Note: the PDK is modified. The flow below ran on IHP SG13G2 with a modified .lib file, in which the cells' delays, pin capacitances and power were randomly rescaled. The results are therefore not those of the original IHP SG13G2. The other PDK files (.lef, .gds, wire RC) are unchanged.

==> src/rtl/seg7_scan_display.sv <==
// Rebuilds a 4-digit BCD value from a time-multiplexed digit bus and scans a
// common-anode 4-digit 7-segment display with anti-ghost and leading-zero blanking.
module seg7_scan_display #(
    parameter int REFRESH_DIV  = 50,
    parameter int BLANK_CYCLES = 2,
    parameter int SEL_LAG      = 1,
    parameter int BLANK_LZ     = 1
) (
    input  logic       clk,
    input  logic       rst,
    input  logic [3:0] digit_in,
    input  logic [1:0] digit_sel,
    input  logic       react,
    output logic [6:0] seg,
    output logic       dp,
    output logic [3:0] an,
    output logic       frame_commit
);

    localparam int CW = (REFRESH_DIV > 1) ? $clog2(REFRESH_DIV) : 1;

    // gfedcba, active-high; anything that is not BCD shows a dash
    function automatic logic [6:0] decode(input logic [3:0] d);
        logic [6:0] r;
        case (d)
            4'd0:    r = 7'h3F;
            4'd1:    r = 7'h06;
            4'd2:    r = 7'h5B;
            4'd3:    r = 7'h4F;
            4'd4:    r = 7'h66;
            4'd5:    r = 7'h6D;
            4'd6:    r = 7'h7D;
            4'd7:    r = 7'h07;
            4'd8:    r = 7'h7F;
            4'd9:    r = 7'h6F;
            default: r = 7'h40;
        endcase
        return r;
    endfunction

    logic [3:0]    shadow_q [4];
    logic [3:0]    display_q [4];
    logic          commit_pend_q;
    logic          frame_commit_q;
    logic [CW-1:0] cnt_q, cnt_d;
    logic [1:0]    idx_q, idx_d;
    logic [6:0]    seg_q, seg_d;
    logic          dp_q, dp_d;
    logic [3:0]    an_q, an_d;
    logic [1:0]    slot_s;
    logic          blank_s;
    logic          lz_blank_s;
    logic [3:0]    cur_digit_s;

    assign slot_s = digit_sel - 2'(SEL_LAG);

    // Shadow capture; a slot-3 capture arms the commit for the next clock
    always_ff @(posedge clk) begin
        if (rst) begin
            for (int i = 0; i < 4; i++) shadow_q[i] <= 4'd0;
            commit_pend_q <= 1'b0;
        end else begin
            shadow_q[slot_s] <= digit_in;
            commit_pend_q    <= (slot_s == 2'd3);
        end
    end

    // Whole-set commit: shadow[3] already holds the slot-3 digit at this point
    always_ff @(posedge clk) begin
        if (rst) begin
            for (int i = 0; i < 4; i++) display_q[i] <= 4'd0;
            frame_commit_q <= 1'b0;
        end else begin
            frame_commit_q <= commit_pend_q;
            if (commit_pend_q) begin
                for (int i = 0; i < 4; i++) display_q[i] <= shadow_q[i];
            end else begin
                for (int i = 0; i < 4; i++) display_q[i] <= display_q[i];
            end
        end
    end

    // Refresh counter and scan index next-state
    always_comb begin
        cnt_d = cnt_q + CW'(1);
        idx_d = idx_q;
        if (cnt_q == CW'(REFRESH_DIV - 1)) begin
            cnt_d = CW'(0);
            idx_d = idx_q + 2'd1;
        end else begin
            cnt_d = cnt_q + CW'(1);
        end
    end

    // Leading-zero test for the digit currently being scanned
    always_comb begin
        lz_blank_s = 1'b0;
        if (BLANK_LZ != 0) begin
            case (idx_q)
                2'd3:    lz_blank_s = (display_q[3] == 4'd0);
                2'd2:    lz_blank_s = (display_q[3] == 4'd0) && (display_q[2] == 4'd0);
                2'd1:    lz_blank_s = (display_q[3] == 4'd0) && (display_q[2] == 4'd0)
                                   && (display_q[1] == 4'd0);
                default: lz_blank_s = 1'b0;
            endcase
        end else begin
            lz_blank_s = 1'b0;
        end
    end

    assign blank_s     = (cnt_q < CW'(BLANK_CYCLES));
    assign cur_digit_s = display_q[idx_q];

    // Output next-state: all dark during the anti-ghost window
    always_comb begin
        an_d  = 4'hF;
        seg_d = 7'h7F;
        dp_d  = 1'b1;
        if (blank_s) begin
            an_d  = 4'hF;
            seg_d = 7'h7F;
            dp_d  = 1'b1;
        end else begin
            an_d  = ~(4'b0001 << idx_q);
            seg_d = lz_blank_s ? 7'h7F : ~decode(cur_digit_s);
            dp_d  = ~((idx_q == 2'd0) && react);
        end
    end

    // Scan state and registered outputs
    always_ff @(posedge clk) begin
        if (rst) begin
            cnt_q <= CW'(0);
            idx_q <= 2'd0;
            an_q  <= 4'hF;
            seg_q <= 7'h7F;
            dp_q  <= 1'b1;
        end else begin
            cnt_q <= cnt_d;
            idx_q <= idx_d;
            an_q  <= an_d;
            seg_q <= seg_d;
            dp_q  <= dp_d;
        end
    end

    assign seg          = seg_q;
    assign dp           = dp_q;
    assign an           = an_q;
    assign frame_commit = frame_commit_q;

endmodule

==> config.mk <==
export PLATFORM = ihp-sg13g2
export DESIGN_NAME = seg7_scan_display
export DESIGN_NICKNAME = d
export VERILOG_FILES = /design/src/rtl/seg7_scan_display.sv
export SDC_FILE = /design/constraint.sdc
export NUM_CORES = 1
export LEC_CHECK = 0
export BUFFER_PORTS_ARGS = -buffer_cell sg13g2_buf_2
export CAP_MARGIN = 20
export CORE_ASPECT_RATIO = 1.75
export CORE_MARGIN = 35
export CORE_UTILIZATION = 50
export DETAILED_ROUTE_END_ITERATION = 8
export HOLD_SLACK_MARGIN = 0.15
export LIB_FILES = /design/modified/sg13g2_stdcell_typ_1p20V_25C.lib
export PLACE_DENSITY = 0.8
export SKIP_LAST_GASP = 1
export SYNTH_ARGS = -nofsm -noshare
export SYNTH_HDL_FRONTEND = slang
export SYNTH_SLANG_ARGS = --single-unit
export TNS_END_PERCENT = 10
==> constraint.sdc <==
create_clock -name clk -period 1.3 [get_ports clk]
set_input_delay 0.13 -clock clk [delete_from_list [all_inputs] [get_ports clk]]
set_output_delay 0.13 -clock clk [all_outputs]
set_load 0.1 [all_outputs]
==> ihp-sg13g2_excerpts/config.mk <==
# From ihp-sg13g2/config.mk (excerpt)
# The design's config.mk overrides what is set with ?=.
export DONT_USE_CELLS += \
sg13g2_lgcp_1 \
sg13g2_sighold \
sg13g2_slgcp_1 \
sg13g2_dfrbp_2
export IO_PLACER_V ?= Metal2
export IO_PLACER_H ?= Metal3
export MIN_ROUTING_LAYER    ?= Metal2
export MAX_ROUTING_LAYER    ?= Metal5
==> ihp-sg13g2_excerpts/tech.lef <==
# From ihp-sg13g2/lef/sg13g2_tech.lef (excerpt)
LAYER Metal1
  TYPE ROUTING ;
  DIRECTION HORIZONTAL ;
  PITCH 0.42 ;
  WIDTH 0.16 ;
END Metal1
LAYER Metal2
  TYPE ROUTING ;
  DIRECTION VERTICAL ;
  PITCH 0.48 ;
  WIDTH 0.20 ;
END Metal2
LAYER Metal3
  TYPE ROUTING ;
  DIRECTION HORIZONTAL ;
  PITCH 0.42 ;
  WIDTH 0.20 ;
END Metal3
LAYER Metal4
  TYPE ROUTING ;
  DIRECTION VERTICAL ;
  PITCH 0.48 ;
  WIDTH 0.20 ;
END Metal4
LAYER Metal5
  TYPE ROUTING ;
  DIRECTION HORIZONTAL ;
  PITCH 0.42 ;
  WIDTH 0.20 ;
END Metal5
# From ihp-sg13g2/lef/sg13g2_stdcell.lef (excerpt)
SITE CoreSite
  CLASS CORE ;
  SIZE 0.48 BY 3.78 ;
END CoreSite
==> ihp-sg13g2_excerpts/setRC.tcl <==
# From ihp-sg13g2/setRC.tcl (excerpt)
# kohm/um and pF/um, for estimates until the routed wires are extracted.
set_layer_rc -layer Metal2 -resistance 2.53519E-03 -capacitance 1.69121E-04
set_layer_rc -layer Metal3 -resistance 1.54329E-03 -capacitance 1.82832E-04
set_layer_rc -layer Metal4 -resistance 6.31424E-04 -capacitance 1.66454E-04
set_layer_rc -layer Metal5 -resistance 6.84051E-04 -capacitance 8.57431E-05
set_wire_rc -signal -resistance 2.07259E-03 -capacitance 1.73072E-04
set_wire_rc -clock -resistance 2.48603E-03 -capacitance 1.44812E-04
==> ihp-sg13g2_excerpts/modified/cells.lib <==
/* Modified .lib (not the original IHP SG13G2 values) */
/* An excerpt, not the whole library; the values are the modified ones that the flow read. Cells:
   for some kinds of gate, the type with the most total area after synthesis of run 1. Some cells of
   the worst setup path after synthesis of run 1 are included. Delay tables are given for some arcs
   of that path, cut to the rows and columns near its slews and loads. Of an arc's conditions, only
   those that set its delay on the path are kept. Further tables are examples, with their first few
   index points only. Everything else is left out. */
/* /design/modified/sg13g2_stdcell_typ_1p20V_25C.lib (modified) */
library (sg13g2_stdcell_typ_1p20V_25C) {
  delay_model : table_lookup;
  capacitive_load_unit (1,pf);
  leakage_power_unit : "1pW";
  time_unit : "1ns";
  voltage_unit : "1V";
  input_threshold_pct_fall : 50;
  input_threshold_pct_rise : 50;
  nom_voltage : 1.2;
  output_threshold_pct_fall : 50;
  output_threshold_pct_rise : 50;
  slew_lower_threshold_pct_fall : 20;
  slew_lower_threshold_pct_rise : 20;
  slew_upper_threshold_pct_fall : 80;
  slew_upper_threshold_pct_rise : 80;
  power_lut_template (POWER_7x7ds1) {
    variable_1 : input_transition_time;
    variable_2 : total_output_net_capacitance;
  }
  lu_table_template (TIMING_DELAY_7x7ds1) {
    variable_1 : input_net_transition;
    variable_2 : total_output_net_capacitance;
  }
  power_lut_template (passive_POWER_7x1ds1) {
    variable_1 : input_transition_time;
  }
  cell (sg13g2_a21oi_1) {
    area : 9.072;
    cell_leakage_power : 207.203;
    pin (Y) {
      direction : "output";
      function : "!((A1*A2)+B1)";
      internal_power () {
        related_pin : "B1";
        rise_power (POWER_7x7ds1) {
          index_1 ("0.0186, 0.0966, 0.174");
          index_2 ("0.001, 0.0234, 0.039");
          values ( \
            "0.00273393, 0.0032794, 0.00322908", \
            "0.00266146, 0.00297601, 0.00303457", \
            "0.0028492, 0.00288269, 0.00295523" \
          );
        }
      }
    }
    pin (A1) {
      direction : "input";
      capacitance : 0.00289336;
      rise_capacitance : 0.00286648;
      fall_capacitance : 0.00292024;
    }
    pin (A2) {
      direction : "input";
      capacitance : 0.00292751;
      rise_capacitance : 0.00297199;
      fall_capacitance : 0.00288303;
    }
    pin (B1) {
      direction : "input";
      capacitance : 0.00276316;
      rise_capacitance : 0.00283085;
      fall_capacitance : 0.00269548;
    }
  }
  cell (sg13g2_a22oi_1) {
    area : 10.8486;
    pin (Y) {
      direction : "output";
      function : "!((A1*A2)+(B1*B2))";
      timing () {
        related_pin : "A2";
        timing_sense : negative_unate;
        timing_type : combinational;
        when : "(A1 * B1)";
        cell_rise (TIMING_DELAY_7x7ds1) {
          index_1 ("0.0186, 0.0966");
          index_2 ("0.001, 0.0234, 0.039");
          values ( \
            "0.0804227, 0.251743, 0.368951", \
            "0.119783, 0.295996, 0.413929" \
          );
        }
      }
    }
    pin (A1) {
      direction : "input";
      capacitance : 0.00297947;
      rise_capacitance : 0.00295735;
      fall_capacitance : 0.00300158;
    }
    pin (A2) {
      direction : "input";
      capacitance : 0.00297186;
      rise_capacitance : 0.00302118;
      fall_capacitance : 0.00292256;
    }
    pin (B1) {
      direction : "input";
      capacitance : 0.00291636;
      rise_capacitance : 0.00304805;
      fall_capacitance : 0.00278467;
    }
    pin (B2) {
      direction : "input";
      capacitance : 0.00289477;
      rise_capacitance : 0.00295564;
      fall_capacitance : 0.00283392;
    }
  }
  cell (sg13g2_and4_1) {
    area : 14.5152;
    cell_leakage_power : 177.734;
    pin (X) {
      direction : "output";
      function : "(A*B*C*D)";
      timing () {
        related_pin : "A";
        timing_sense : positive_unate;
        timing_type : combinational;
        cell_rise (TIMING_DELAY_7x7ds1) {
          index_1 ("0.0186, 0.0966, 0.174");
          index_2 ("0.001, 0.0234");
          values ( \
            "0.103543, 0.178951", \
            "0.130913, 0.206946", \
            "0.153267, 0.230134" \
          );
        }
      }
    }
    pin (A) {
      direction : "input";
      capacitance : 0.00246456;
      rise_capacitance : 0.00245066;
      fall_capacitance : 0.00247847;
    }
    pin (B) {
      direction : "input";
      capacitance : 0.00259562;
      rise_capacitance : 0.00263147;
      fall_capacitance : 0.00255976;
    }
    pin (C) {
      direction : "input";
      capacitance : 0.00259084;
      rise_capacitance : 0.00263637;
      fall_capacitance : 0.00254531;
    }
    pin (D) {
      direction : "input";
      capacitance : 0.00259912;
      rise_capacitance : 0.00265446;
      fall_capacitance : 0.00254376;
    }
  }
  cell (sg13g2_buf_1) {
    area : 7.2576;
    cell_leakage_power : 107.007;
    pin (X) {
      direction : "output";
      function : "A";
    }
    pin (A) {
      direction : "input";
      capacitance : 0.00298767;
      rise_capacitance : 0.0030264;
      fall_capacitance : 0.00294895;
    }
  }
  cell (sg13g2_buf_8) {
    area : 23.5872;
    pin (X) {
      direction : "output";
      function : "A";
      timing () {
        related_pin : "A";
        timing_sense : positive_unate;
        timing_type : combinational;
        cell_rise (TIMING_DELAY_7x7ds1) {
          index_1 ("0.0186, 0.0966");
          index_2 ("0.001, 0.1872");
          values ( \
            "0.0715141, 0.16475", \
            "0.119908, 0.21465" \
          );
        }
      }
    }
    pin (A) {
      direction : "input";
      capacitance : 0.0113068;
      rise_capacitance : 0.0114957;
      fall_capacitance : 0.011118;
    }
  }
  cell (sg13g2_dfrbpq_1) {
    area : 48.9888;
    cell_leakage_power : 510.516;
    pin (Q) {
      direction : "output";
      function : "IQ";
      timing () {
        related_pin : "CLK";
        timing_sense : non_unate;
        timing_type : rising_edge;
        cell_rise (TIMING_DELAY_7x7ds1) {
          index_1 ("0.0186, 0.0966");
          index_2 ("0.001, 0.0234");
          values ( \
            "0.162564, 0.230418", \
            "0.201638, 0.27009" \
          );
        }
      }
    }
    pin (CLK) {
      direction : "input";
      capacitance : 0.00407143;
      rise_capacitance : 0.00436494;
      fall_capacitance : 0.00372899;
      internal_power () {
        rise_power (passive_POWER_7x1ds1) {
          index_1 ("0.0186, 0.0966, 0.174");
          values ( \
            "0.0180063, 0.0173766, 0.0174196" \
          );
        }
      }
    }
    pin (D) {
      direction : "input";
      capacitance : 0.00208684;
      rise_capacitance : 0.00207201;
      fall_capacitance : 0.00210169;
    }
    pin (RESET_B) {
      direction : "input";
      capacitance : 0.00747739;
      rise_capacitance : 0.00749199;
      fall_capacitance : 0.00746522;
    }
    ff (IQ,IQN) {
      clear : "RESET_B'";
      clocked_on : "CLK";
      next_state : "D";
    }
  }
  cell (sg13g2_inv_1) {
    area : 5.4432;
    cell_leakage_power : 60.4831;
    pin (Y) {
      direction : "output";
      function : "!(A)";
      timing () {
        related_pin : "A";
        timing_sense : negative_unate;
        timing_type : combinational;
        cell_rise (TIMING_DELAY_7x7ds1) {
          index_1 ("0.0186, 0.0966");
          index_2 ("0.001, 0.0234, 0.039");
          values ( \
            "0.0228268, 0.0942356, 0.142232", \
            "0.0442151, 0.141391, 0.1913" \
          );
        }
      }
    }
    pin (A) {
      direction : "input";
      capacitance : 0.00369901;
      rise_capacitance : 0.00376577;
      fall_capacitance : 0.00363227;
    }
  }
  cell (sg13g2_mux4_1) {
    area : 38.1024;
    cell_leakage_power : 604.468;
    pin (X) {
      direction : "output";
      function : "(A0*(!S0*!S1))+(A1*(S0*!S1))+(A2*(!S0*S1))+(A3*(S0*S1))";
      timing () {
        related_pin : "S0";
        timing_sense : negative_unate;
        timing_type : combinational;
        when : "(A2 * !A3 * S1)";
        cell_fall (TIMING_DELAY_7x7ds1) {
          index_1 ("0.0186, 0.0966, 0.174");
          index_2 ("0.0234, 0.039");
          values ( \
            "0.204076, 0.233844", \
            "0.233271, 0.263118", \
            "0.251896, 0.281419" \
          );
        }
      }
    }
    pin (A0) {
      direction : "input";
      capacitance : 0.00370059;
      rise_capacitance : 0.00375842;
      fall_capacitance : 0.00364276;
    }
    pin (A1) {
      direction : "input";
      capacitance : 0.00367045;
      rise_capacitance : 0.00372473;
      fall_capacitance : 0.00361619;
    }
    pin (A2) {
      direction : "input";
      capacitance : 0.0036988;
      rise_capacitance : 0.00375432;
      fall_capacitance : 0.00364327;
    }
    pin (A3) {
      direction : "input";
      capacitance : 0.00378094;
      rise_capacitance : 0.00383491;
      fall_capacitance : 0.00372695;
    }
    pin (S0) {
      direction : "input";
      capacitance : 0.0109709;
      rise_capacitance : 0.0130748;
      fall_capacitance : 0.00886698;
    }
    pin (S1) {
      direction : "input";
      capacitance : 0.00667401;
      rise_capacitance : 0.00674749;
      fall_capacitance : 0.00660052;
    }
  }
  cell (sg13g2_nand2_1) {
    area : 7.2576;
    cell_leakage_power : 104.807;
    pin (Y) {
      direction : "output";
      function : "!(A*B)";
      internal_power () {
        related_pin : "B";
        rise_power (POWER_7x7ds1) {
          index_1 ("0.0186, 0.0966, 0.174");
          index_2 ("0.001, 0.0234, 0.039");
          values ( \
            "0.00272377, 0.00292979, 0.00289532", \
            "0.00251076, 0.00273971, 0.00274696", \
            "0.00267321, 0.0026536, 0.00270541" \
          );
        }
      }
    }
    pin (A) {
      direction : "input";
      capacitance : 0.00363627;
      rise_capacitance : 0.00368883;
      fall_capacitance : 0.00358372;
    }
    pin (B) {
      direction : "input";
      capacitance : 0.00375243;
      rise_capacitance : 0.003901;
      fall_capacitance : 0.00360385;
    }
  }
  cell (sg13g2_nand3_1) {
    area : 9.072;
    pin (Y) {
      direction : "output";
      function : "!(A*B*C)";
      timing () {
        related_pin : "B";
        timing_sense : negative_unate;
        timing_type : combinational;
        cell_fall (TIMING_DELAY_7x7ds1) {
          index_1 ("0.0966, 0.174, 0.3294");
          index_2 ("0.001, 0.0234, 0.039");
          values ( \
            "0.107849, 0.303368, 0.430488", \
            "0.131154, 0.346271, 0.47561", \
            "0.162577, 0.419597, 0.558978" \
          );
        }
      }
    }
    pin (A) {
      direction : "input";
      capacitance : 0.00362851;
      rise_capacitance : 0.00367383;
      fall_capacitance : 0.00358319;
    }
    pin (B) {
      direction : "input";
      capacitance : 0.00379196;
      rise_capacitance : 0.00392479;
      fall_capacitance : 0.00365913;
    }
    pin (C) {
      direction : "input";
      capacitance : 0.00375375;
      rise_capacitance : 0.00390632;
      fall_capacitance : 0.00360119;
    }
  }
  cell (sg13g2_nor2_1) {
    area : 7.2576;
    cell_leakage_power : 104.484;
    pin (Y) {
      direction : "output";
      function : "!(A+B)";
      timing () {
        related_pin : "A";
        timing_sense : negative_unate;
        timing_type : combinational;
        cell_rise (TIMING_DELAY_7x7ds1) {
          index_1 ("0.0186, 0.0966, 0.174");
          index_2 ("0.001, 0.0234");
          values ( \
            "0.0411089, 0.169459", \
            "0.0642984, 0.199959", \
            "0.0768986, 0.226572" \
          );
        }
      }
    }
    pin (A) {
      direction : "input";
      capacitance : 0.00307109;
      rise_capacitance : 0.0030423;
      fall_capacitance : 0.00309987;
    }
    pin (B) {
      direction : "input";
      capacitance : 0.00294825;
      rise_capacitance : 0.0030227;
      fall_capacitance : 0.00287379;
    }
  }
  cell (sg13g2_o21ai_1) {
    area : 9.072;
    cell_leakage_power : 198.825;
    pin (Y) {
      direction : "output";
      function : "!((A1+A2)*B1)";
      timing () {
        related_pin : "A1";
        timing_sense : negative_unate;
        timing_type : combinational;
        cell_rise (TIMING_DELAY_7x7ds1) {
          index_1 ("0.0186, 0.0966, 0.174");
          index_2 ("0.001, 0.0234, 0.039");
          values ( \
            "0.0541416, 0.181138, 0.268097", \
            "0.0772321, 0.207386, 0.294574", \
            "0.092246, 0.22985, 0.317357" \
          );
        }
      }
    }
    pin (A1) {
      direction : "input";
      capacitance : 0.00414701;
      rise_capacitance : 0.00426094;
      fall_capacitance : 0.00403307;
    }
    pin (A2) {
      direction : "input";
      capacitance : 0.00410894;
      rise_capacitance : 0.00433887;
      fall_capacitance : 0.003879;
    }
    pin (B1) {
      direction : "input";
      capacitance : 0.00394784;
      rise_capacitance : 0.00405853;
      fall_capacitance : 0.00383716;
    }
  }
  cell (sg13g2_or2_2) {
    area : 10.8864;
    pin (X) {
      direction : "output";
      function : "(A+B)";
      timing () {
        related_pin : "A";
        timing_sense : positive_unate;
        timing_type : combinational;
        cell_fall (TIMING_DELAY_7x7ds1) {
          index_1 ("0.0186, 0.0966");
          index_2 ("0.001, 0.0468");
          values ( \
            "0.118158, 0.195038", \
            "0.1482, 0.225592" \
          );
        }
      }
    }
    pin (A) {
      direction : "input";
      capacitance : 0.0032666;
      rise_capacitance : 0.00325101;
      fall_capacitance : 0.0032822;
    }
    pin (B) {
      direction : "input";
      capacitance : 0.00303723;
      rise_capacitance : 0.00310692;
      fall_capacitance : 0.00296752;
    }
  }
  cell (sg13g2_or4_1) {
    area : 14.5152;
    cell_leakage_power : 156.377;
    pin (X) {
      direction : "output";
      function : "(A+B+C+D)";
    }
    pin (A) {
      direction : "input";
      capacitance : 0.00344184;
      rise_capacitance : 0.00345936;
      fall_capacitance : 0.00342432;
    }
    pin (B) {
      direction : "input";
      capacitance : 0.00332121;
      rise_capacitance : 0.00336789;
      fall_capacitance : 0.00327454;
    }
    pin (C) {
      direction : "input";
      capacitance : 0.00327764;
      rise_capacitance : 0.00334544;
      fall_capacitance : 0.00320985;
    }
    pin (D) {
      direction : "input";
      capacitance : 0.00316845;
      rise_capacitance : 0.00330714;
      fall_capacitance : 0.00302975;
    }
  }
  cell (sg13g2_tiehi) {
    area : 7.2576;
    cell_leakage_power : 56.9048;
    pin (L_HI) {
      direction : "output";
      function : "1";
    }
  }
  cell (sg13g2_xor2_1) {
    area : 14.5152;
    cell_leakage_power : 349.304;
    pin (X) {
      direction : "output";
      function : "(A^B)";
      timing () {
        related_pin : "A";
        timing_sense : non_unate;
        timing_type : combinational;
        cell_rise (TIMING_DELAY_7x7ds1) {
          index_1 ("0.0186, 0.0966");
          index_2 ("0.001, 0.0234, 0.039");
          values ( \
            "0.0557899, 0.181134, 0.266981", \
            "0.0829726, 0.212579, 0.298706" \
          );
        }
      }
    }
    pin (A) {
      direction : "input";
      capacitance : 0.00712413;
      rise_capacitance : 0.00720893;
      fall_capacitance : 0.00703933;
    }
    pin (B) {
      direction : "input";
      capacitance : 0.00636816;
      rise_capacitance : 0.00646879;
      fall_capacitance : 0.00626752;
    }
  }
}
The following results are with the modified .lib, not the original.
Use of the excerpt's cells after synthesis of run 1:

Instances and area
* dfrbpq_1: count 56, total area 2743.4 um2
* a21oi_1: count 37, total area 335.7 um2
* nand2_1: count 41, total area 297.6 um2
* mux4_1: count 4, total area 152.4 um2
* o21ai_1: count 13, total area 117.9 um2
* nor2_1: count 14, total area 101.6 um2
* nand3_1: count 11, total area 99.8 um2
* buf_1: count 10, total area 72.6 um2
* xor2_1: count 4, total area 58.1 um2
* buf_8: count 1, total area 23.6 um2
* and4_1: count 1, total area 14.5 um2
* or4_1: count 1, total area 14.5 um2
* inv_1: count 2, total area 10.9 um2
* or2_2: count 1, total area 10.9 um2
* a22oi_1: count 1, total area 10.8 um2
* tiehi: count 1, total area 7.3 um2
* other types (10): count 47, total area 459.0 um2
* all cells: count 245, total area 4530.5 um2

Slew, load and delay along the worst setup path after synthesis of run 1:

No wires, ideal clock.

* path kind: reg2reg
* clock arrival at the launching flip-flop: 0.0000 ns

Arc by arc
* dfrbpq_1: arc CLK->Q, transitions rise->rise, slew at the input 0.0000 ns, fanout 1, load capacitance 0.0115 pF, cell delay 0.1850 ns, output arrival 0.1850 ns
* buf_8: arc A->X, transitions rise->rise, slew at the input 0.0597 ns, fanout 4, load capacitance 0.0523 pF, cell delay 0.1229 ns, output arrival 0.3079 ns
* mux4_1: arc S0->X, transitions rise->fall, slew at the input 0.0522 ns, fanout 9, load capacitance 0.0301 pF, cell delay 0.2295 ns, output arrival 0.5374 ns
* or2_2: arc A->X, transitions fall->fall, slew at the input 0.0885 ns, fanout 5, load capacitance 0.0174 pF, cell delay 0.1728 ns, output arrival 0.7102 ns
* a22oi_1: arc A2->Y, transitions fall->rise, slew at the input 0.0538 ns, fanout 1, load capacitance 0.0039 pF, cell delay 0.1209 ns, output arrival 0.8310 ns
* nand3_1: arc B->Y, transitions rise->fall, slew at the input 0.0994 ns, fanout 1, load capacitance 0.0021 pF, cell delay 0.1184 ns, output arrival 0.9494 ns

* arrival: 0.9494 ns
* required time: 1.1535 ns
* slack: 0.2042 ns

The following results are with the modified .lib, not the original.
==> load_flow_metrics.sql, run 1 <==
INSERT INTO impl_metrics (metric_group, metric, value, unit) VALUES
('sta', 'hold-worst-slack', '320', 'ps'),
('finish', 'final_nets', '357', ''),
('die', 'die_w', '142', 'µm'),
('power_and_ir_drop', 'powerDensity', '901', 'mW/mm²'),
('sta', 'number_of_max_fanout_violations_in_the_final_report', '0', ''),
('synth', 'average_footprint_of_a_synthesized_cell', '18.5', 'µm²'),
('synth', 'synthTopCellsByArea', 'sg13g2_dfrbpq_1, sg13g2_a21oi_1, sg13g2_nand2_1, sg13g2_nand2b_1, sg13g2_mux4_1', ''),
('critical_path', 'crit_slowest_cell', 'sg13g2_dfrbpq_1', ''),
('die', 'initial_utilization', '0.524', ''),
('place', 'port_bufs', '21', ''),
('synth', 'share_of_the_synthesized_area_in_the_top_cell_type', '0.606', ''),
('route', 'post_drt_via_cell_ratio', '5.45', ''),
('route', 'initialDrtViolationCount', '90', ''),
('critical_path', 'timing.critical_path.to_type', 'flop', ''),
('power_and_ir_drop', 'power_share_of_the_clock_group', '0.160', ''),
('power_and_ir_drop', 'p_int', '4.27', 'mW'),
('critical_path', 'critical_path.startpoint_type', 'flop', ''),
('synth', 'synth-seq-cells', '56', ''),
('place', 'dpl_cell_area', '0.00517', 'mm²'),
('route', 'routed_wire_length_per_instance', '20.6', 'µm'),
('sta', 'max_clock_freq', '0.825', 'GHz'),
('sta', 'final.period_utilization', '0.933', ''),
('critical_path', 'timing.critical_path.arrival', '1420', 'ps'),
('route', 'finalWirelength', '7120', 'µm'),
('clock_tree', 'cts.htree.levels', '3', ''),
('critical_path', 'crit_path_max_incr_delay', '350', 'ps'),
('finish', 'finish.instance_area', '0.00543', 'mm²'),
('die', 'fp-row-count', '32', ''),
('sta', 'hold_viol', '0', ''),
('clock_tree', 'cts_tree', 'done', ''),
('finish', 'final.fill_count', '438', ''),
('critical_path', 'critical_path_class', 'flop to flop', ''),
('clock_tree', 'cts.clk_slew.worst_paths', '70', 'ps'),
('route', 'drt_first_pass_iters', '4', ''),
('global_routing', 'initial_antenna_violation_count', '0', ''),
('status', 'run_status', 'finished clean', ''),
('clock_tree', 'tritoncts_num_sinks', '56', ''),
('critical_path', 'worst-path-buf-inv', '1', ''),
('clock_tree', 'cts_buffers', '9', ''),
('global_routing', 'pin_count_of_the_biggest_net_entering_global_routing', '9', ''),
('place', 'hpwl', '5670', 'µm'),
('route', 'detailroute.via_count', '1886', ''),
('clock_tree', 'postCtsSetupRepairBufs', '0', ''),
('global_routing', 'global_route.overflow_total', '0', ''),
('finish', 'finish.utilization', '0.628', ''),
('power_and_ir_drop', 'leakagePower', '229', 'nW'),
('critical_path', 'critPathTopFamily', 'flip-flops', ''),
('sta', 'max_slew_margin', '0.852', ''),
('synth', 'synth-main-ff-cell', 'sg13g2_dfrbpq_1', ''),
('sta', 'report.final.setup_viol', '0', ''),
('sta', 'final.setup_skew', '4.41', 'ps'),
('sta', 'worst-slew-pin-transition', '370', 'ps'),
('synth', 'yosysWarnings', '1', ''),
('power_and_ir_drop', 'finalPower', '4.90', 'mW'),
('clock_tree', 'cts_buffer_depth', '2', ''),
('synth', 'post_synth_xor_area_fraction', '0.0224', ''),
('sta', 'setup_tns', '0', 'ps'),
('clock_tree', 'clock_latency', '340', 'ps'),
('sta', 'period_minus_slack', '1210', 'ps'),
('finish', 'syn_to_final_growth', '19.9', '%'),
('die', 'tapCellCount', '0', ''),
('die', 'core', '0.00865', 'mm²'),
('route', 'drc_errors', '0', ''),
('synth', 'synthesis.area', '0.00453', 'mm²'),
('route', 'antenna_left', '0', ''),
('die', 'ioPinCount', '22', ''),
('synth', 'proportion_of_synthesized_area_in_mux_cells', '0.0336', ''),
('synth', 'synth_simple_gate_area_frac', '0.209', ''),
('power_and_ir_drop', 'switchingPower', '629', 'µW'),
('synth', 'yosysUniqueCellTypes', '26', ''),
('die', 'die-height', '196', 'µm');
-- cells in the mapped netlist, types with 2 or more instances --
master and n:
sg13g2_a21oi_1 37, sg13g2_buf_1 10, sg13g2_dfrbpq_1 56, sg13g2_inv_1 2
sg13g2_mux4_1 4, sg13g2_nand2_1 41, sg13g2_nand2b_1 27, sg13g2_nand3_1 11
sg13g2_nand3b_1 2, sg13g2_nor2_1 14, sg13g2_nor2b_1 4, sg13g2_nor3_1 5
sg13g2_nor4_1 2, sg13g2_o21ai_1 13, sg13g2_xnor2_1 3, sg13g2_xor2_1 4
-- placed cells by master, fill, tap and decap left out, types with 5 or more instances in the layout --
| cell type | Yosys | final |
|---|---|---|
| sg13g2_dfrbpq_1 | 56 | 56 |
| sg13g2_tiehi | 1 | 56 |
| sg13g2_nand2_1 | 41 | 40 |
| sg13g2_a21oi_1 | 37 | 37 |
| sg13g2_nand2b_1 | 27 | 27 |
| sg13g2_buf_2 | 1 | 22 |
| sg13g2_buf_1 | 10 | 18 |
| sg13g2_nor2_1 | 14 | 14 |
| sg13g2_o21ai_1 | 13 | 13 |
| sg13g2_nand3_1 | 11 | 11 |
| sg13g2_buf_4 | 0 | 10 |
| sg13g2_dlygate4sd3_1 | 0 | 8 |
| sg13g2_nor3_1 | 5 | 5 |
-- path summary, 6_finish.rpt --
kind,from,end,cells after the start
setup / recovery,flop,seg[3],6
hold / removal,cnt_q[0],cnt_q[0],1
setup reg to reg,flop,seg[3],6
hold reg to reg,cnt_q[0],cnt_q[0],1
-- registers in the layout, indices dropped and copies added (netlist names), named ones only --
signal and count:
cnt_q 6, dp 1, seg 7, commit_pend_q 1
frame_commit 1, display_q 16, an 4, shadow_q 16
idx_q 2
-- power groups by stage --
stage	logic [mW]	registers, mW	clock network (mW)
6_report	0.287	3.82	0.786
5_1_grt	0.308	3.82	0.863
4_1_cts	0.287	3.82	0.813
3_5_place_dp	0.266	3.90	0
3_3_place_gp	0.262	3.90	0
2_1_floorplan	0.120	3.97	0
-- layout make-up --
class / instances / area [µm²] / area share
clock buffers: 9 / 131 / 0.0240
flip-flops and latches: 56 / 2740 / 0.505
tie cells: 56 / 406 / 0.0748
multi-input cells: 174 / 1670 / 0.307
repair buffers: 49 / 475 / 0.0875
inverters: 2 / 10.9 / 0.00200
-- what timing repair did --
| item | CTS | global route |
|---|---|---|
| endpoints found under the setup margin | 0 | 5 |
| hold buffers | 8 | 0 |
| resized for setup | 0 | 1 |
| endpoints found under the hold margin | 18 | 0 |
-- layer usage --
layer / share of wire / up-vias / global-route usage / wire [µm]
Metal1: - / 1030 / - / -
Metal2: 0.60 / 804 / 0.106 / 4290
Metal3: 0.36 / 52 / 0.0430 / 2560
Metal4: 0.038 / 0 / 0.00223 / 270
Metal5: 0 / - / 0 / 0
-- stage by stage --
step                setup WS, ps  cells
floorplan                    204    300
global placement             146    329
detailed placement           108    329
CTS                         70.2    346
global route               -7.55    346
finish                      87.3    346
-- kinds of logic after synthesis --
group | count (synthesis)
AOI/OAI and AO/OA | 51
muxes | 4
buffers and inverters | 14
other | 1
xor gates and xnor gates | 7
and+or+nand+nor | 112
DFF | 56
No activity file was read; power rests on OpenSTA's default activity.
==> inputs of run 2 (changes only) <==
--- a/config.mk
+++ b/config.mk
@@ -13,7 +13,8 @@
 export DETAILED_ROUTE_END_ITERATION = 8
 export HOLD_SLACK_MARGIN = 0.15
 export LIB_FILES = /design/modified/sg13g2_stdcell_typ_1p20V_25C.lib
-export PLACE_DENSITY = 0.8
+export PLACE_DENSITY = 0.82
+export RECOVER_POWER = 25
 export SKIP_LAST_GASP = 1
 export SYNTH_ARGS = -nofsm -noshare
 export SYNTH_HDL_FRONTEND = slang
The following results are with the modified .lib, not the original.
==> run 2 against run 1 <==
Maximum frequency decreased by 4.5%. Final cell count grew 0.58%. Combinational power is 2% lower. Largest power group unchanged. Hold slack improved by 9.5 ps. Cell area is 0.33% lower. Total power about the same.
==> load_flow_metrics.sql, run 2 (synthesized netlist as in run 1, its figures left out) <==
INSERT INTO impl_metrics (metric_group, metric, value, unit) VALUES
('global_routing', 'global_route.overflow_total', '0', ''),
('finish', 'commonest_non_fill_non_tap_cell_in_the_layout', 'sg13g2_tiehi', ''),
('sta', 'unrepaired_setup_endpoints_after_global_routing', 'yes', ''),
('place', 'dpl.cell_count', '331', ''),
('clock_tree', 'clock_latency', '330', 'ps'),
('critical_path', 'timing.critical_path.arrival', '1470', 'ps'),
('clock_tree', 'cts_tree', 'done', ''),
('finish', 'layout_cell_share_with_drive_strength_beyond_1', '0.0603', ''),
('sta', 'final.setup.worst_slack', '29.5', 'ps'),
('global_routing', 'grtUsagemetal4', '0.000318', ''),
('global_routing', 'grtUsagemetal3', '0.0455', ''),
('critical_path', 'critical_path.max_fanout', '8', ''),
('finish', 'layoutNonFillerInstCount', '348', ''),
('clock_tree', 'tritoncts_num_sinks', '56', ''),
('die', 'core', '0.00865', 'mm²'),
('flow_run', 'drv.max_cap_violation_count', '0', ''),
('die', 'die-height', '196', 'µm'),
('sta', 'final.period_utilization', '0.977', ''),
('sta', 'period_minus_slack', '1270', 'ps'),
('global_routing', 'pin_count_of_the_biggest_net_entering_global_routing', '9', ''),
('route', 'drc_errors', '0', ''),
('critical_path', 'critical_path.startpoint_type', 'input port', ''),
('global_routing', 'first_global_vias', '1851', ''),
('place', 'finalWeightedCongestion', '0.501', ''),
('clock_tree', 'clockRootBuffer', 'sg13g2_buf_4', ''),
('place', 'hpwl', '5640', 'µm'),
('sta', 'setup_tns', '0', 'ps'),
('finish', 'final_nets', '359', ''),
('clock_tree', 'cts.clk_slew.worst_paths', '70', 'ps'),
('die', 'initial_utilization', '0.524', ''),
('route', 'routed_wire_length_per_instance', '20.5', 'µm'),
('critical_path', 'critPathRequiredTime', '1500', 'ps'),
('clock_tree', 'cts.htree.levels', '3', ''),
('power_and_ir_drop', 'powerDensity', '904', 'mW/mm²'),
('power_and_ir_drop', 'leakagePower', '225', 'nW'),
('clock_tree', 'cts_buffer_depth', '2', ''),
('route', 'finalWirelength', '7140', 'µm'),
('route', 'detailroute.via_count', '1915', ''),
('critical_path', 'critical_path_class', 'input port to flop', ''),
('die', 'tapCellCount', '0', ''),
('critical_path', 'timing.critical_path.to_type', 'flop', ''),
('sta', 'number_of_max_fanout_violations_in_the_final_report', '0', ''),
('finish', 'finish.instance_area', '0.00542', 'mm²'),
('global_routing', 'track_usage', '0.0371', ''),
('finish', 'syn_to_final_growth', '19.5', '%'),
('sta', 'report.final.setup_viol', '0', ''),
('global_routing', 'globalRoute.busiestLayer', 'Metal2', ''),
('sta', 'max_slew_margin', '0.767', ''),
('global_routing', 'metal2_track_demand_over_resource', '0.109', ''),
('power_and_ir_drop', 'ir_worst_vdd', '11.2', 'mV'),
('sta', 'final_max_slew_viol_count', '0', ''),
('sta', 'hold_viol', '0', ''),
('finish', 'most-common-layout-cells', 'sg13g2_tiehi, sg13g2_dfrbpq_1, sg13g2_nand2_1', ''),
('place', 'dpl_cell_area', '0.00518', 'mm²'),
('route', 'drt_first_pass_iters', '4', ''),
('finish', 'diodes', '0', ''),
('global_routing', 'grt_pass1_wl', '11600', 'µm'),
('die', 'die_w', '142', 'µm'),
('min_path', 'hold_class', 'flop to flop', ''),
('die', 'floorplan.die_area', '0.0278', 'mm²'),
('route', 'initialDrtViolationCount', '75', ''),
('status', 'run_status', 'finished clean', ''),
('global_routing', 'initial_antenna_violation_count', '0', ''),
('sta', 'worst-slew-pin-transition', '584', 'ps'),
('route', 'antenna_left', '0', ''),
('sta', 'max_clock_freq', '0.787', 'GHz'),
('power_and_ir_drop', 'finalPower', '4.90', 'mW'),
('clock_tree', 'cts_buffers', '9', ''),
('die', 'fp-row-count', '32', ''),
('sta', 'final.setup_skew', '5.93', 'ps'),
('route', 'post_drt_via_cell_ratio', '5.50', ''),
('place', 'place_ws', '105', 'ps'),
('place', 'port_bufs', '21', ''),
('die', 'ioPinCount', '22', '');
run 2: worst paths after layout:
path	startpoint	end	slack (ps)	cells past startpoint
max	rst	display_q[2][3]	30	6
min	cnt_q[0]	cnt_q[0]	330	1
max reg2reg	display_q[2][2]	seg[4]	160	5
min reg2reg	cnt_q[0]	cnt_q[0]	330	1
run 2: critical path: stages:
cell                  delay, ps
sg13g2_dlygate4sd3_1        460
sg13g2_buf_2                130
sg13g2_buf_1                240
sg13g2_buf_2                200
sg13g2_buf_1                220
sg13g2_a21oi_1               90
run 2: where the power goes:
| part | switching [mW] | internal, mW | total, mW |
|---|---|---|---|
| registers | 0.0207 | 3.80 | 3.82 |
| logic | 0.184 | 0.0970 | 0.282 |
| clock network | 0.432 | 0.361 | 0.793 |
| total | 0.637 | 4.26 | 4.90 |
run 2: repair_timing:
item	4_1_cts	5_1_grt
gates resized for setup	0	1
endpoints found under the setup margin	0	9
setup buffers	0	0
hold endpoints to repair	20	0
hold buffers	8	0
run 2: layer usage:
| metal | wire length [µm] | up-vias |
|---|---|---|
| Metal1 | - | 1034 |
| Metal2 | 4270 | 824 |
| Metal3 | 2500 | 57 |
| Metal4 | 367 | 0 |
| Metal5 | 0 | - |
run 2: through the flow:
stage,hold slack (ps),utilization
floorplan,193,-
CTS,334,0.629
global route,349,0.626
global placement,298,0.598
finish,330,0.626
detailed placement,312,0.598
run 2: final cells by class:
type | count | area (µm²)
Fill cell | 461 | 3240
Sequential cell | 56 | 2750
Multi-Input combinational cell | 174 | 1660
Timing Repair Buffer | 51 | 459
Tie cell | 56 | 406
Clock buffer | 9 | 131
Inverter | 2 | 10.9
==> inputs of run 3 (changes only) <==
==> constraint.sdc (replaced) <==
create_clock -name clk -period 1.6 [get_ports clk]
set_input_delay 0.16 -clock clk [delete_from_list [all_inputs] [get_ports clk]]
set_output_delay 0.16 -clock clk [all_outputs]
set_load 0.1 [all_outputs]
The following results are with the modified .lib, not the original.
==> run 3 against run 2 <==
Sequential share of layout area decreased by 0.29 points. Hold slack got worse by 26 ps. Global-route usage decreased by 0.089 points. Utilization increased by 0.31 points. Combinational power decreased by 17%. Cell area increased by 0.50%. Flip-flop and latch count unchanged. Register-to-register slack improved by 80 ps. Wire length increased by 0.14%. Largest cell class unchanged.
==> load_flow_metrics.sql, run 3 (synthesized netlist as in run 1, its figures left out) <==
INSERT INTO impl_metrics (metric_group, metric, value, unit) VALUES
('route', 'drc_errors', '0', ''),
('finish', 'syn_to_final_growth', '20.1', '%'),
('sta', 'hold-worst-slack', '304', 'ps'),
('critical_path', 'critical_path_class', 'input port to flop', ''),
('min_path', 'holdCritStartpoint', 'digit_sel[0]', ''),
('critical_path', 'cpMostUsedCell', 'sg13g2_dlygate4sd3_1', ''),
('critical_path', 'timing.critical_path.arrival', '1740', 'ps'),
('min_path', 'hold_end', 'shadow_q[1][3]', ''),
('sta', 'worst-slew-pin-transition', '558', 'ps'),
('sta', 'final_max_slew_viol_count', '0', ''),
('route', 'antenna_left', '0', ''),
('global_routing', 'global_route.overflow_total', '0', ''),
('place', 'hpwl', '5610', 'µm'),
('sta', 'final.period_utilization', '0.957', ''),
('critical_path', 'critical_path.startpoint_type', 'input port', ''),
('power_and_ir_drop', 'powerDensity', '731', 'mW/mm²'),
('sta', 'period_minus_slack', '1530', 'ps'),
('clock_tree', 'cts_buffer_depth', '2', ''),
('finish', 'diodes', '0', ''),
('route', 'detailroute.via_count', '1903', ''),
('route', 'routed_wire_length_per_instance', '20.5', 'µm'),
('sta', 'hold_viol', '0', ''),
('sta', 'unrepaired_setup_endpoints_after_global_routing', 'no', ''),
('clock_tree', 'cts.htree.levels', '3', ''),
('sta', 'max_clock_freq', '0.653', 'GHz'),
('power_and_ir_drop', 'finalPower', '3.98', 'mW'),
('clock_tree', 'tritoncts_num_sinks', '56', ''),
('die', 'tapCellCount', '0', ''),
('sta', 'final.setup.worst_slack', '69.1', 'ps'),
('critical_path', 'crit_slowest_cell', 'sg13g2_dlygate4sd3_1', ''),
('critical_path', 'timing.critical_path.to_type', 'flop', ''),
('sta', 'number_of_max_fanout_violations_in_the_final_report', '0', ''),
('die', 'initial_utilization', '0.524', ''),
('clock_tree', 'clock_latency', '330', 'ps'),
('die', 'die_w', '142', 'µm'),
('die', 'floorplan.die_area', '0.0278', 'mm²'),
('power_and_ir_drop', 'ir_worst_vdd', '6.18', 'mV'),
('clock_tree', 'cts_tree', 'done', ''),
('die', 'core', '0.00865', 'mm²'),
('finish', 'final.fill_count', '456', ''),
('die', 'fp-row-count', '32', ''),
('sta', 'final.setup_skew', '2.75', 'ps'),
('clock_tree', 'cts_buffers', '9', ''),
('power_and_ir_drop', 'leakagePower', '225', 'nW'),
('sta', 'setup_tns', '0', 'ps'),
('min_path', 'hold_class', 'input port to flop', ''),
('global_routing', 'track_usage', '0.0362', ''),
('critical_path', 'ff2ff_path_depth', '6', ''),
('place', 'port_bufs', '21', ''),
('critical_path', 'critical_path.max_fanout', '8', ''),
('finish', 'layout_cell_share_with_drive_strength_beyond_1', '0.0747', ''),
('place', 'dpl_cell_area', '0.00516', 'mm²'),
('die', 'ioPinCount', '22', ''),
('clock_tree', 'cts.clk_slew.worst_paths', '70', 'ps'),
('global_routing', 'first_global_vias', '1815', ''),
('sta', 'max_slew_margin', '0.778', ''),
('min_path', 'timing.hold.worst_path_depth', '4', ''),
('finish', 'finish.instance_area', '0.00544', 'mm²'),
('critical_path', 'worst-r2r-setup-slack', '240', 'ps'),
('critical_path', 'worstPathCellList', 'dlygate4sd3_1 > buf_2 > nor2_1 > nand2_1 > a21oi_1 > dlygate4sd3_1', ''),
('place', 'finalWeightedCongestion', '0.498', ''),
('finish', 'final_nets', '359', ''),
('status', 'run_status', 'finished clean', ''),
('flow_run', 'drv.max_cap_violation_count', '0', ''),
('critical_path', 'critPathRequiredTime', '1810', 'ps'),
('route', 'finalWirelength', '7150', 'µm'),
('finish', 'most-common-layout-cells', 'sg13g2_dfrbpq_1, sg13g2_tiehi, sg13g2_nand2_1', ''),
('place', 'place_ws', '270', 'ps'),
('route', 'initialDrtViolationCount', '112', ''),
('critical_path', 'reg2reg_capture_point', 'seg[3]', ''),
('die', 'die-height', '196', 'µm'),
('clock_tree', 'clockRootBuffer', 'sg13g2_buf_4', ''),
('route', 'post_drt_via_cell_ratio', '5.47', ''),
('global_routing', 'initial_antenna_violation_count', '0', ''),
('global_routing', 'grt_pass1_wl', '11100', 'µm'),
('sta', 'report.final.setup_viol', '0', ''),
('global_routing', 'pin_count_of_the_biggest_net_entering_global_routing', '9', ''),
('route', 'drt_first_pass_iters', '4', ''),
('critical_path', 'crit_path_max_incr_delay', '520', 'ps');
run 3: timing repair:
item | CTS | global route
gates resized for setup | 0 | 0
endpoints found under the hold margin | 18 | 0
setup buffers | 0 | 0
hold buffers | 10 | 0
run 3: critical path: cells and delay by family:
family	cells	cell delay, ps
AOI/OAI and AO/OA	1	120
buffers and inverters	3	1140
and+or+nand+nor	2	320
run 3: through the flow:
stage | std cells | util
after floorplan | 300 | -
after global placement | 329 | 0.596
after detailed placement | 329 | 0.596
after CTS | 348 | 0.630
after global routing | 348 | 0.629
final | 348 | 0.629
run 3: layout make-up:
cell class	count	area (µm²)	area share
inverters	2	10.9	0.00200
multi-input cells	174	1660	0.306
tie cells	56	406	0.0747
clock buffers	9	131	0.0240
repair buffers	51	488	0.0897
flip-flops and latches	56	2740	0.504
run 3: power by group:
group / internal [mW] / switching, mW
sequential: 3.09 / 0.0172
clock: 0.293 / 0.345
combinational: 0.0846 / 0.149
run 3: per-layer routing:
metal | vias to the layer above | wire, µm | track usage
Metal1 | 1039 | - | -
Metal2 | 815 | 4250 | 0.106
Metal3 | 46 | 2550 | 0.0446
Metal4 | 3 | 322 | 0.000636
Metal5 | - | 19 | 0
run 3: how the worst max path moves through the flow:
| stage | startpoint | to | slack (ps) | cells past startpoint |
|---|---|---|---|---|
| 6_report | digit_sel[1] | shadow_q[3][3] | 70 | 6 |
| 5_1_grt | rst | shadow_q[3][3] | 40 | 5 |
| 4_1_cts | digit_sel[1] | shadow_q[3][3] | 160 | 6 |
| 3_5_place_dp | flop | seg[3] | 270 | 6 |
| 3_3_place_gp | flop | seg[3] | 350 | 6 |
| 2_1_floorplan | flop | seg[3] | 500 | 5 |
